## config.mk

```make
export PLATFORM = asap7
export DESIGN_NAME = des_key_sequencer
export DESIGN_NICKNAME = d
export VERILOG_FILES = /design/src/rtl/des_pkg.sv /design/src/rtl/pc1.sv /design/src/rtl/pc2.sv /design/src/rtl/des_key_sequencer.sv
export SDC_FILE = /design/constraint.sdc
export NUM_CORES = 1
export LEC_CHECK = 0
export BUFFER_PORTS_ARGS = -buffer_cell BUFx2_ASAP7_75t_R
export CAP_MARGIN = 20
export CORE_AREA = 1.5 1.5 16.8 17
export CORNER = TC
export DETAILED_ROUTE_END_ITERATION = 7
export DIE_AREA = 0 0 18.3 18.5
export PLACE_DENSITY = 0.66
export SLEW_MARGIN = 10
export SYNTH_ARGS = -nofsm -noshare
export SYNTH_HDL_FRONTEND = slang
export SYNTH_SLANG_ARGS = --single-unit
```

## constraint.sdc

```tcl
# times in ps, capacitances in fF
create_clock -name clk -period 612 [get_ports clk]
set_clock_uncertainty 5 [all_clocks]
set_input_delay 91.8 -clock clk [delete_from_list [all_inputs] [get_ports clk]]
set_output_delay 91.8 -clock clk [all_outputs]
set_load 3 [all_outputs]
```

## src/rtl/des_pkg.sv

```systemverilog
// rtl/des_pkg.sv - DES key-schedule tables, FSM state type and 28-bit C/D rotate helpers
package des_pkg;

  typedef enum logic {ST_IDLE = 1'b0, ST_RUN = 1'b1} state_e;

  // Tables use the DES convention: entries are 1-based bit numbers counted from the MSB
  localparam int PC1_TAB [56] = '{
    57, 49, 41, 33, 25, 17,  9,
     1, 58, 50, 42, 34, 26, 18,
    10,  2, 59, 51, 43, 35, 27,
    19, 11,  3, 60, 52, 44, 36,
    63, 55, 47, 39, 31, 23, 15,
     7, 62, 54, 46, 38, 30, 22,
    14,  6, 61, 53, 45, 37, 29,
    21, 13,  5, 28, 20, 12,  4
  };

  localparam int PC2_TAB [48] = '{
    14, 17, 11, 24,  1,  5,
     3, 28, 15,  6, 21, 10,
    23, 19, 12,  4, 26,  8,
    16,  7, 27, 20, 13,  2,
    41, 52, 31, 37, 47, 55,
    30, 40, 51, 45, 33, 48,
    44, 49, 39, 56, 34, 53,
    46, 42, 50, 36, 29, 32
  };

  localparam logic [1:0] SHIFT_TAB [16] = '{
    2'd1, 2'd1, 2'd2, 2'd2, 2'd2, 2'd2, 2'd2, 2'd2,
    2'd1, 2'd2, 2'd2, 2'd2, 2'd2, 2'd2, 2'd2, 2'd1
  };

  function automatic logic [27:0] rotl28(input logic [27:0] x, input logic [1:0] n);
    logic [55:0] t;
    t = {x, x};
    return t[55 - int'(n) -: 28];
  endfunction

  function automatic logic [27:0] rotr28(input logic [27:0] x, input logic [1:0] n);
    logic [55:0] t;
    t = {x, x};
    return t[int'(n) +: 28];
  endfunction

endpackage

```

## src/rtl/pc1.sv

```systemverilog
// rtl/pc1.sv - DES permuted choice 1: 64-bit key to 28-bit C0/D0 halves
module PC1
  import des_pkg::*;
(
  input  logic [63:0] key_i,
  output logic [27:0] c_o,
  output logic [27:0] d_o
);

  logic [55:0] cd;
  logic        unused_parity;

  always_comb begin
    cd = '0;
    for (int i = 0; i < 56; i++) cd[55-i] = key_i[64-PC1_TAB[i]];
  end

  // Parity bits never reach C/D
  assign unused_parity = ^{key_i[56], key_i[48], key_i[40], key_i[32],
                           key_i[24], key_i[16], key_i[8], key_i[0]};

  assign c_o = cd[55:28];
  assign d_o = cd[27:0];

endmodule

```

## src/rtl/pc2.sv

```systemverilog
// rtl/pc2.sv - DES permuted choice 2: C/D register pair to 48-bit round subkey
module PC2
  import des_pkg::*;
(
  input  logic [27:0] c_i,
  input  logic [27:0] d_i,
  output logic [47:0] subkey_o
);

  logic [55:0] cd;
  logic        unused_bits;

  assign cd = {c_i, d_i};
  assign unused_bits = ^{cd[47], cd[38], cd[34], cd[31], cd[21], cd[18], cd[13], cd[2]};

  always_comb begin
    subkey_o = '0;
    for (int i = 0; i < 48; i++) subkey_o[47-i] = cd[56-PC2_TAB[i]];
  end

endmodule

```

## src/rtl/des_key_sequencer.sv

```systemverilog
// rtl/des_key_sequencer.sv - iterative DES subkey streamer (K1..K16 or K16..K1)
// Optional odd-parity key check under `DES_KEYSEQ_PARITY_CHECK_EN.
module des_key_sequencer
  import des_pkg::*;
(
  input  logic        clk,
  input  logic        rst,
  input  logic [63:0] key_in,
  input  logic        decrypt,
  input  logic        load,
  output logic        load_ready,
  output logic [47:0] subkey,
  output logic [3:0]  sk_round,
  output logic        sk_last,
  output logic        sk_valid,
  input  logic        sk_ready,
  output logic        busy,
  output logic        key_err
);

  state_e      state_q, state_d;
  logic [27:0] c_q, c_d, d_q, d_d;
  logic [27:0] pc1_c, pc1_d;
  logic [3:0]  rnd_q, rnd_d;
  logic        dec_q, dec_d;
  logic        err_q, err_d;
  logic        key_bad;
  logic        last;

  PC1 u_pc1 (.key_i(key_in), .c_o(pc1_c), .d_o(pc1_d));
  PC2 u_pc2 (.c_i(c_q), .d_i(d_q), .subkey_o(subkey));

`ifdef DES_KEYSEQ_PARITY_CHECK_EN
  always_comb begin
    key_bad = 1'b0;
    for (int b = 0; b < 8; b++) if (!(^key_in[8*b +: 8])) key_bad = 1'b1;
  end
`else
  assign key_bad = 1'b0;
`endif

  // rnd_q holds round-1, so it doubles as the sk_round output
  assign last = dec_q ? (rnd_q == 4'd0) : (rnd_q == 4'd15);

  always_comb begin
    state_d = state_q;
    c_d     = c_q;
    d_d     = d_q;
    rnd_d   = rnd_q;
    dec_d   = dec_q;
    err_d   = 1'b0;
    case (state_q)
      ST_IDLE: begin
        if (load) begin
          if (key_bad) begin
            err_d = 1'b1;
          end else begin
            state_d = ST_RUN;
            dec_d   = decrypt;
            if (decrypt) begin
              c_d   = pc1_c;
              d_d   = pc1_d;
              rnd_d = 4'd15;
            end else begin
              c_d   = rotl28(pc1_c, 2'd1);
              d_d   = rotl28(pc1_d, 2'd1);
              rnd_d = 4'd0;
            end
          end
        end
      end
      ST_RUN: begin
        if (sk_ready) begin
          if (last) begin
            state_d = ST_IDLE;
          end else if (dec_q) begin
            c_d   = rotr28(c_q, SHIFT_TAB[rnd_q]);
            d_d   = rotr28(d_q, SHIFT_TAB[rnd_q]);
            rnd_d = rnd_q - 4'd1;
          end else begin
            c_d   = rotl28(c_q, SHIFT_TAB[rnd_q + 4'd1]);
            d_d   = rotl28(d_q, SHIFT_TAB[rnd_q + 4'd1]);
            rnd_d = rnd_q + 4'd1;
          end
        end
      end
      default: state_d = ST_IDLE;
    endcase
  end

  always_ff @(posedge clk) begin
    if (rst) begin
      state_q <= ST_IDLE;
      c_q     <= '0;
      d_q     <= '0;
      rnd_q   <= '0;
      dec_q   <= 1'b0;
      err_q   <= 1'b0;
    end else begin
      state_q <= state_d;
      c_q     <= c_d;
      d_q     <= d_d;
      rnd_q   <= rnd_d;
      dec_q   <= dec_d;
      err_q   <= err_d;
    end
  end

  assign load_ready = (state_q == ST_IDLE);
  assign sk_valid   = (state_q == ST_RUN);
  assign busy       = sk_valid;
  assign sk_round   = rnd_q;
  assign sk_last    = sk_valid && last;
  assign key_err    = err_q;

endmodule

```

======== Word level (Yosys, flattened, before mapping) ========
Memory sizes are Yosys's and may differ from the RTL's.
Index checks and enable logic that the tools add are counted.
cells by class
  equality and inequality tests ........... 4
  $lt $le $gt $ge ......................... 2
  shift operators ......................... 4
  muxes and demuxes ....................... 27
  bitwise operators ....................... 3
  reductions and logical operators ........ 4
  add/subtract/negate cells ............... 3
operators with widths
  operator                                                  count
  two-way mux 28 bit                                        10
  indexed part select 83 x 7 -> 28 bit                      2
  case mux 28 bit (2 select lines)                          2
  indexed part select 56 x 3 -> 28 bit                      2
  two-way mux 4 bit                                         5
  greater-or-equal comparator 5 bit, second input constant  2
  inverter 4 -> 5 bit                                       2
  two-way mux 2 bit                                         4
  case mux 4 bit (2 select lines)                           1
  subtractor 6 x 2 -> 7 bit, first input constant           1
  inequality test 2 bit, second input constant              3
  adder 4 x 1 -> 4 bit, second input constant               1
  equality test 4 bit, second input constant                1
  zero test 4 bit                                           1
  two-way mux 1 bit                                         4
  subtractor 4 x 1 -> 4 bit, second input constant          1
  AND reduction 3 bit                                       1
  case mux 1 bit (2 select lines)                           1
  AND reduction 2 bit                                       1
  logical AND 1 bit                                         1
  inverter 1 bit                                            1
word-level totals
  memories ................................ 2
  flip-flop bits (word level) ............. 62
  input bits .............................. 69
  logic and storage cells ................. 54
  bits in read-only memories .............. 64
  output and inout port bits .............. 57
memory list
  memory            depth  bits a word  read ports  clocked after Yosys merged registers in  write ports  line                     RTL
  (name not given)  16     2            1           0                                        0            des_key_sequencer.sv:82  d_d = rotl28(d_q, SHIFT_TAB[rnd_q + 4'd1]);
  (name not given)  16     2            1           0                                        0            des_key_sequencer.sv:78  d_d = rotr28(d_q, SHIFT_TAB[rnd_q]);

======== Logic depth before layout (Yosys ltp) ========
Gate-level depths: netlist of run 1.
  depth in word-level cells ............... 11
  mapped depth ............................ 9

======== Hierarchy ========
Synthesis of run 1 repeated with hierarchy kept, for this count alone.
second synthesis, totals
  cell total of the unflattened synthesis .. 928
  area, all modules ....................... 96.141 µm²
by module, submodules not included
  module             area an instance (µm²)  seq. area each (µm²)  cells each  instances
  des_key_sequencer  88.559                  18.079                824         1
  PC1                4.082                   0.000                 56          1
  PC2                3.499                   0.000                 48          1

======== Worst setup path after synthesis of run 1 ========
Ideal clock, no wire load.
  path kind ............................... register -> register
  from .................................... register state_q, in the netlist busy
  to ...................................... register c_q[0]
  path buffers ............................ 4
  stages on the path, launching flop included .. 10
  setup slack ............................. 285.2 ps
  data required time ...................... 586.6 ps
  arrival ................................. 301.4 ps
  path through ............................ DFFHQNx1 > BUFx3 > INVx3 > AND3x1 > AO221x1 > BUFx3 > AND3x2 > BUFx6f > BUFx3 > AO221x1
between the ends
  word-level cells in the longest chain between the ends .. 3
  elaborated cells on any way between the ends .. 6
RTL lines
  element                          line                      RTL
  start: declaration               des_key_sequencer.sv:21   state_e state_q, state_d;
  start signal: assignment         des_key_sequencer.sv:100  state_q <= state_d;
  inverter 1 bit (no line)         -
  inequality test 2 bit (no line)  -
  AND reduction 3 bit (no line)    -
  end signal: assignment           des_key_sequencer.sv:94   c_q <= '0;
  end signal: assignment           des_key_sequencer.sv:101  c_q <= c_d;
  end: declaration                 des_key_sequencer.sv:22   logic [27:0] c_q, c_d, d_q, d_d;
Parallel ways exist; a longest one is shown, timed or not.
A chain may end at the register's enable or synchronous reset.

======== Worst setup path in the final report of run 1 ========
  from .................................... register dec_q
  to ...................................... register d_q[13]
between the ends
  word-level cells in the longest chain between the ends .. 4
  elaborated cells on any way between the ends .. 7
RTL lines
  element                           line                      RTL
  start: declaration                des_key_sequencer.sv:25   logic dec_q, dec_d;
  start signal: assignment          des_key_sequencer.sv:97   dec_q <= 1'b0;
  start signal: assignment          des_key_sequencer.sv:104  dec_q <= dec_d;
  two-way mux 28 bit                des_key_sequencer.sv:76   end else if (dec_q) begin
  two-way mux 28 bit                des_key_sequencer.sv:74   if (last) begin
  two-way mux 28 bit                des_key_sequencer.sv:73   if (sk_ready) begin
  case mux 28 bit (2 select lines)  des_key_sequencer.sv:52   case (state_q)
  end signal: assignment            des_key_sequencer.sv:95   d_q <= '0;
  end signal: assignment            des_key_sequencer.sv:102  d_q <= d_d;
  end: declaration                  des_key_sequencer.sv:22
Parallel ways exist; a longest one is shown, timed or not. The select of a mux whose other input is x is not followed.

==> impl_metrics.tcl, run 1 <==
set metrics [dict create \
    maxCapViolCount 0 \
    tightest_slew_ps 246 \
    grt_max_degree 89 \
    ir_worst_vdd_uv 1400 \
    cts_setup_buffers 0 \
    syn_to_final_growth_pct 4.55 \
    seqPwrFrac_pct 29.9 \
    num_vias 7776 \
    synth_warnings 1 \
    h-tree-depth 3 \
    routed_wl_mm 2.34 \
    grt_util_all_layers_pct 8.10 \
    p_leak_nw 82.9 \
    drtIter0Drc 279 \
    critPathMaxFanout 61 \
    syn-num-nets 941 \
    cp.required_ps 658 \
    fin_crit_ps 441 \
    row_count 56 \
    yosys.area_share.xor_xnor_pct 0.349 \
    cp-start-kind "flop" \
    synth_area_um2 91.9 \
    drive_above_1_share_pct 38.0 \
    fmax_mhz 2270 \
    cts_resized 0 \
    seq_area_frac_synth_pct 19.7 \
    synth_compound_area_share_pct 36.6 \
    drt-pass1-iter-count 4 \
    p_int_uw 327 \
    finalCritPeriodShare_pct 72.0 \
    clkPwrFrac_pct 23.7 \
    hold_viol_final 0 \
    setup-tns-final_ps 0 \
    synth_common_cells "AO21x1, AND2x2, BUFx2" \
    clk_latency_ps 63 \
    routabilityCongestion 0.532 \
    rsz0062_at_grt "false" \
    synth_cells 872 \
    combPwrFrac_pct 46.4 \
    synth_top_cell_by_area "DFFHQNx1" \
    ctsRootBufferMaster "BUFx4" \
    die_h_um 18.5 \
    status "finished, final reports clean" \
    ff_latch_area_um2 18.1 \
    drc 0 \
    grt_pass1_wl_mm 3.61 \
    start_util_pct 39.8 \
    clk_pin_slew_worst_paths_ps 22 \
    synth_adder_area_share_pct 0 \
    diodes 0 \
    io_pins 126 \
    power.total_uw 504 \
    syn_area_per_cell_um2 0.105 \
    cp.arrival_ps 486 \
    power_switching_share_pct 35.2 \
    synth_area_leaders "DFFHQNx1, AO221x1, AO21x1, AND2x2, BUFx2" \
    ctsHoldBuffers 0 \
    async_reset_ff_share_pct 0 \
    dp_cells 967 \
    cts_sinks 62 \
    hpwl_mm 1.47 \
    multi_input_area_um2 60.3 \
    p_sw_uw 178 \
    n_fill_cell 1286 \
    synth_comb_area_leader "compound AO/OA/AOI/OAI gates" \
    avgViaCountPerCell 7.92 \
    power.density_nw_per_um2 5250 \
    synthDistinctLibCells 26 \
    cts_tree "built" \
    overflow 0 \
    hold_path.class "input port to flop" \
    end_kind "flop" \
    io_buffers 116 \
    synth_ff_type "DFFHQNx1" \
    ant_nets 0 \
    yosys_register_bits 62 \
    wl_per_cell_um 2.38 \
    cts_buffer_depth 2 \
    die_area_um2 339 \
    setup_viol 0 \
    numCtsBuffers 9 \
    die_w_um 18.3 \
    grt_pass1_vias 7128 \
    synth_top_area_share_pct 19.7 \
    finalMaxSlewViolations 0 \
    yosysMostFrequentCell "AO21x1" \
    stdcell_count 982 \
    crit_type "flop to flop" \
    timing.slew.headroom_pct 23.1 \
    finalNetCount 935 \
    synthSimpleGateAreaFrac_pct 28.6 \
    coreArea_um2 231 \
]
-- cell families (layout without fill, tap and decap cells) --
kind of cell | count (synthesis) | after routing
AO/OA/AOI/OAI | 303 | 303
AND/OR/NAND/NOR | 300 | 300
XOR/XNOR | 2 | 2
other | 1 | 1
buffers and inverters | 204 | 202
flip-flops | 62 | 62
-- layout make-up --
| type | instances | area share [%] |
|---|---|---|
| flip-flops and latches | 62 | 18.8 |
| clock buffers | 15 | 2.40 |
| repair buffers | 123 | 9.44 |
| inverters | 64 | 3.08 |
| multi-input cells | 605 | 62.8 |
| tie cells | 1 | 0.0455 |
| well taps | 112 | 3.40 |
-- final timing paths --
kind,from,end,slack (ps),cells after the start
worst max-delay path,dec_q$_SDFFE_PP0P_,d_q[13]$_SDFFE_PP0P_,171,5
worst min-delay path,load,busy$_SDFF_PP0_,54,2
worst max register to register,dec_q$_SDFFE_PP0P_,d_q[13]$_SDFFE_PP0P_,171,5
worst min register to register,c_q[11]$_SDFFE_PP0P_,c_q[11]$_SDFFE_PP0P_,69,2
-- critical path, cell delays in order, from the launching register on --
cell and delay [ps]:
DFFHQNx2 64, BUFx3 69, OR4x1 51, AO221x2 42, AND3x2 103, AO221x1 66
-- per-layer routing --
| metal | up-vias | wire length, um | track usage, % |
|---|---|---|---|
| M4 | 87 | 252 | 2.32 |
| M2 | 4121 | 861 | 17.5 |
| M6 | 0 | 0 | 0 |
| M7 | - | 0 | 0 |
| M1 | 3012 | - | - |
| M5 | 0 | 100 | 2.68 |
| M3 | 556 | 1120 | 16.7 |
-- cell usage in the layout, fill, tap and decap left out, types with 2 or more instances in the layout --
cell / synthesis / final
DFFHQNx1: 62 / 61
OR3x1: 2 / 2
OR2x2: 2 / 2
BUFx4: 0 / 9
AO221x1: 113 / 112
AOI21x1: 4 / 4
BUFx3: 6 / 7
OA21x2: 6 / 6
INVx2: 3 / 3
INVx1: 58 / 57
INVx3: 3 / 4
XNOR2x2: 2 / 2
OR4x1: 2 / 2
AND2x2: 165 / 165
BUFx24: 0 / 2
AO21x1: 172 / 170
AND3x1: 65 / 65
NOR2x1: 58 / 58
OA211x2: 6 / 6
BUFx2: 129 / 117
BUFx4f: 4 / 2
NAND2x1: 4 / 4
AO21x2: 0 / 2
-- sequential cells by signal, indices dropped and copies added (netlist names) --
name and cells:
busy 1, c_q 28, d_q 28, dec_q 1, sk_round 4
-- through the flow --
step                instance area (um^2)  utilization (%)  hold WS, ps  setup slack [ps]
global route                        96.1             41.6         49.5               158
finish                              96.1             41.6         54.1               171
CTS                                 96.1             41.6         51.0               176
floorplan                           91.9                -         65.9               285
detailed placement                  93.8             40.6         68.5               159
global placement                    93.8             40.6         68.2               162
-- power groups by stage --
stage / logic [mW] / registers, mW / clock network [mW]
after floorplan: 0.214 / 0.153 / 0
after global placement: 0.232 / 0.156 / 0
after detailed placement: 0.233 / 0.156 / 0
after CTS: 0.234 / 0.151 / 0.122
after global routing: 0.245 / 0.152 / 0.125
final: 0.234 / 0.151 / 0.120
Power figures use the tool's default switching activity.
==> run 2: changes to the inputs <==
==> constraint.sdc (replaced) <==
# times in ps, capacitances in fF
create_clock -name clk -period 455 [get_ports clk]
set_clock_uncertainty 5 [all_clocks]
set_input_delay 68.25 -clock clk [delete_from_list [all_inputs] [get_ports clk]]
set_output_delay 68.25 -clock clk [all_outputs]
set_load 3 [all_outputs]
==> run 2 against run 1 <==
Against the previous run: sequential power grew 34%; non-clock buffer count grew 8; maximum frequency up 18%; critical path type unchanged; total power up 35%; critical path depth rose by 1; via count hardly changed; global-route usage hardly changed; worst hold slack got worse by 24 ps; critical endpoint unchanged; final cell count rose by 0.81%; utilization rose by 0.35 points; first-iteration DRC count up 17%; sequential cell count unchanged; largest cell class unchanged.
==> impl_metrics.tcl, run 2 (synthesized netlist as in run 1, its figures left out) <==
set metrics [dict create \
    fin_crit_ps 373 \
    crit_type "flop to flop" \
    grt_util_all_layers_pct 8.06 \
    drt-pass1-iter-count 4 \
    finalMaxSlewViolations 0 \
    fmax_mhz 2680 \
    coreArea_um2 231 \
    ctsHoldBuffers 0 \
    post-route-util_pct 41.9 \
    die_w_um 18.3 \
    h-tree-depth 3 \
    maxCapViolCount 0 \
    wl_m4_um 240 \
    wl_m3_mm 1.12 \
    cts_tree "built" \
    drc 0 \
    power.density_nw_per_um2 7020 \
    end_kind "flop" \
    cp.required_ps 501 \
    grt_pass1_wl_mm 3.60 \
    wl_per_cell_um 2.35 \
    cts_resized 0 \
    critPathMaxFanout 60 \
    grt_max_degree 115 \
    cts_sinks 62 \
    finalCritPeriodShare_pct 82.0 \
    clk_latency_ps 64 \
    rsz0062_at_grt "false" \
    dp_slack_ps 96.7 \
    cp-start-kind "flop" \
    overflow 0 \
    drtIter0Drc 327 \
    hpwl_mm 1.53 \
    num_vias 7770 \
    status "finished, final reports clean" \
    diodes 0 \
    tightest_slew_ps 251 \
    layout_commonest_cell "AO21x1" \
    ant_nets 0 \
    numCtsBuffers 9 \
    routabilityCongestion 0.543 \
    cts_buffer_depth 2 \
    die_h_um 18.5 \
    syn_to_final_growth_pct 5.44 \
    hold_path.class "input port to flop" \
    setup-tns-final_ps 0 \
    io_pins 126 \
    routed_wl_mm 2.33 \
    avgViaCountPerCell 7.85 \
    wl_m2_um 881 \
    row_count 56 \
    io_buffers 116 \
    cp.arrival_ps 420 \
    cts_setup_buffers 0 \
    drive_above_1_share_pct 38.6 \
    grt_pass1_vias 7047 \
    die_area_um2 339 \
    setup_viol 0 \
    p_leak_nw 84.1 \
    finalWorstSetupSlack_ps 81.8 \
    start_util_pct 39.8 \
    ctsRootBufferMaster "BUFx4" \
    ir_worst_vdd_uv 2490 \
    finalNetCount 943 \
    hold_viol_final 0 \
    timing.slew.headroom_pct 21.5 \
    mostFrequentLayoutCells "AO21x1, AND2x2, BUFx2, AO221x1, AND3x1" \
    clk_pin_slew_worst_paths_ps 23 \
]
[run 2: cell types whose count changed in the layout (fill, tap and decap cells not counted), sizes merged]
cell	delta
BUF	+8
[run 2: final cells by class]
cell class / count / area [um^2]
Clock buffer: 15 / 2.30
Fill cell: 1253 / 134
Inverter: 64 / 2.96
Multi-Input combinational cell: 605 / 60.3
Sequential cell: 62 / 18.1
Tap cell: 112 / 3.27
Tie cell: 1 / 0.0437
Timing Repair Buffer: 131 / 9.89
[run 2: worst max-delay path, cell delays in order, from the launching register on]
cell	delay (ps)
DFFHQNx1	83
INVx3	33
AND3x1	34
AO221x2	34
BUFx3	71
AND3x1	48
AO221x1	23
[run 2: metrics by stage]
step                      hold WS, ps  cells  total power [mW]  area [um^2]
after floorplan                  65.9    872             0.494         91.9
after global placement           67.8    975             0.524         94.6
after detailed placement         68.3    975             0.525         94.6
after CTS                        27.5    990             0.682         96.9
after global routing             25.7    990             0.704         96.9
final                            29.7    990             0.680         96.9
[run 2: path summary, 6_finish.rpt]
| kind | end | slack (ps) | cells past startpoint | startpoint |
|---|---|---|---|---|
| hold reg to reg | c_q[11]$_SDFFE_PP0P_ | 69 | 2 | c_q[11]$_SDFFE_PP0P_ |
| setup reg to reg | d_q[13]$_SDFFE_PP0P_ | 82 | 6 | busy$_SDFF_PP0_ |
| hold / removal | busy$_SDFF_PP0_ | 30 | 2 | load |
| setup / recovery | d_q[13]$_SDFFE_PP0P_ | 82 | 6 | busy$_SDFF_PP0_ |
[run 2: power by group]
part           internal [mW]  switching [mW]
clock                 0.0983          0.0632
sequential             0.188          0.0149
combinational          0.154           0.162
total                  0.440           0.240
[run 2: routing by layer]
layer	vias to the layer above	part of all wire (%)	global-route usage, %
M5	2	3.5	2.15
M6	0	0.13	0
M2	4151	38	18.1
M4	81	10	2.41
M3	508	48	16.4
M1	3028	-	-
M7	-	0	0
==> run 3: changes to the inputs <==
==> constraint.sdc (replaced) <==
# times in ps, capacitances in fF
create_clock -name clk -period 375 [get_ports clk]
set_clock_uncertainty 5 [all_clocks]
set_input_delay 56.25 -clock clk [delete_from_list [all_inputs] [get_ports clk]]
set_output_delay 56.25 -clock clk [all_outputs]
set_load 3 [all_outputs]
==> run 3 against run 2 <==
Against the previous run: combinational power rose by 23%; sequential cell count did not move; final cell count rose by 0.81%; cell area rose by 0.83%; die area did not move; maximum frequency rose by 3.8%; critical path depth did not move; first-iteration DRC count rose by 5.2%; highest routed layer is now M5.
==> impl_metrics.tcl, run 3 (synthesized netlist as in run 1, its figures left out) <==
set metrics [dict create \
    fmax_mhz 2780 \
    finalNetCount 950 \
    drt-pass1-iter-count 4 \
    end_kind "flop" \
    cpPeakStageDelay_ps 82 \
    maxCapViolCount 0 \
    path_delay_family "buffers and inverters" \
    ctsHoldBuffers 0 \
    row_count 56 \
    overflow 0 \
    grt_util_all_layers_pct 8.06 \
    finalWorstSetupSlack_ps 15.6 \
    die_h_um 18.5 \
    layout_commonest_cell "AO21x1" \
    die_area_um2 339 \
    cp_cell_sequence "INVx3 > OR4x1 > AO221x2 > BUFx3 > AND3x1 > AO221x1" \
    mostFrequentLayoutCells "AO21x1, AND2x2, BUFx2, AO221x1, AND3x1" \
    grt_pass1_vias 7125 \
    fin_area_um2 97.7 \
    cts_tree "built" \
    setup_viol 0 \
    n_fill_cell 1257 \
    routed_wl_mm 2.33 \
    dp_slack_ps 23.0 \
    cts_sinks 62 \
    diodes 0 \
    io_pins 126 \
    rrSetupSlack_ps 16 \
    timing.slew.headroom_pct 23.3 \
    cts_buffer_depth 2 \
    cp.required_ps 422 \
    numCtsBuffers 9 \
    coreArea_um2 231 \
    tightest_slew_ps 245 \
    critPathMaxFanout 60 \
    slowest_stage "DFFHQNx1" \
    p_leak_nw 85.4 \
    drc 0 \
    power.total_uw 814 \
    avgViaCountPerCell 7.83 \
    hold_path.class "input port to flop" \
    drive_above_1_share_pct 39.2 \
    cts_resized 0 \
    fin_crit_ps 359 \
    syn_to_final_growth_pct 6.31 \
    ant_nets 0 \
    cp.arrival_ps 406 \
    clk_latency_ps 64 \
    ir_worst_vdd_uv 2380 \
    placement.cell_area_um2 95.6 \
    status "finished, final reports clean" \
    hpwl_mm 1.57 \
    ctsRootBufferMaster "BUFx4" \
    clk_pin_slew_worst_paths_ps 21 \
    grt_max_degree 115 \
    start_util_pct 39.8 \
    num_vias 7815 \
    finalMaxSlewViolations 0 \
    die_w_um 18.3 \
    cp-start-kind "flop" \
    io_buffers 116 \
    grt_pass1_wl_mm 3.60 \
    setup-tns-final_ps 0 \
    h-tree-depth 3 \
    wl_per_cell_um 2.33 \
    power.density_nw_per_um2 8340 \
    cts_setup_buffers 0 \
    rsz0062_at_grt "false" \
    crit_type "flop to flop" \
    routabilityCongestion 0.547 \
    hold_viol_final 0 \
    holdWs_ps 18.9 \
    finalCritPeriodShare_pct 95.9 \
    drtIter0Drc 344 \
    critPathBufInv 2 \
]
[run 3: worst reg2reg max path, delay by kind of cell (launching register included)]
family / cells / stage delay, ps
flip-flops: 1 / 82
AO/OA/AOI/OAI: 2 / 64
buffers and inverters: 2 / 96
AND/OR/NAND/NOR: 2 / 101
[run 3: final timing paths]
check                      startpoint                    to  cells after the start
max reg2reg  sk_round[0]$_SDFFE_PP0P_  d_q[13]$_SDFFE_PP0P_                      6
min                              load       busy$_SDFF_PP0_                      2
max          sk_round[0]$_SDFFE_PP0P_  d_q[13]$_SDFFE_PP0P_                      6
min reg2reg      c_q[11]$_SDFFE_PP0P_  c_q[11]$_SDFFE_PP0P_                      2
[run 3: report_power, final]
| part | internal (mW) | leakage (nW) | total, mW | switching, mW |
|---|---|---|---|---|
| logic | 0.190 | 68.7 | 0.389 | 0.199 |
| registers | 0.228 | 13.9 | 0.246 | 0.0175 |
| clock network | 0.0980 | 2.75 | 0.179 | 0.0809 |
| total | 0.517 | 85.4 | 0.814 | 0.297 |
[run 3: routing by layer]
metal	wire length (um)	vias up	part of all wire [%]	GRT usage (%)
M1	-	3043	-	-
M2	885	4177	38	17.9
M3	1100	513	47	16.1
M4	250	82	11	2.83
M5	91	0	3.9	2.38
M6	0	0	0	0
M7	0	-	0	0
[run 3: layout make-up]
class | instances | area (um^2) | area share (%)
clock buffers | 13 | 1.84 | 1.88
clock inverters | 3 | 0.248 | 0.254
inverters | 64 | 2.96 | 3.03
multi-input cells | 605 | 60.3 | 61.8
flip-flops and latches | 62 | 18.1 | 18.5
well taps | 112 | 3.27 | 3.34
tie cells | 1 | 0.0437 | 0.0448
repair buffers | 138 | 10.9 | 11.2
[run 3: through the flow]
step	cells	util, %
2_1_floorplan	872	-
3_3_place_gp	982	41.4
3_5_place_dp	982	41.4
4_1_cts	998	42.3
5_1_grt	998	42.3
6_report	998	42.3
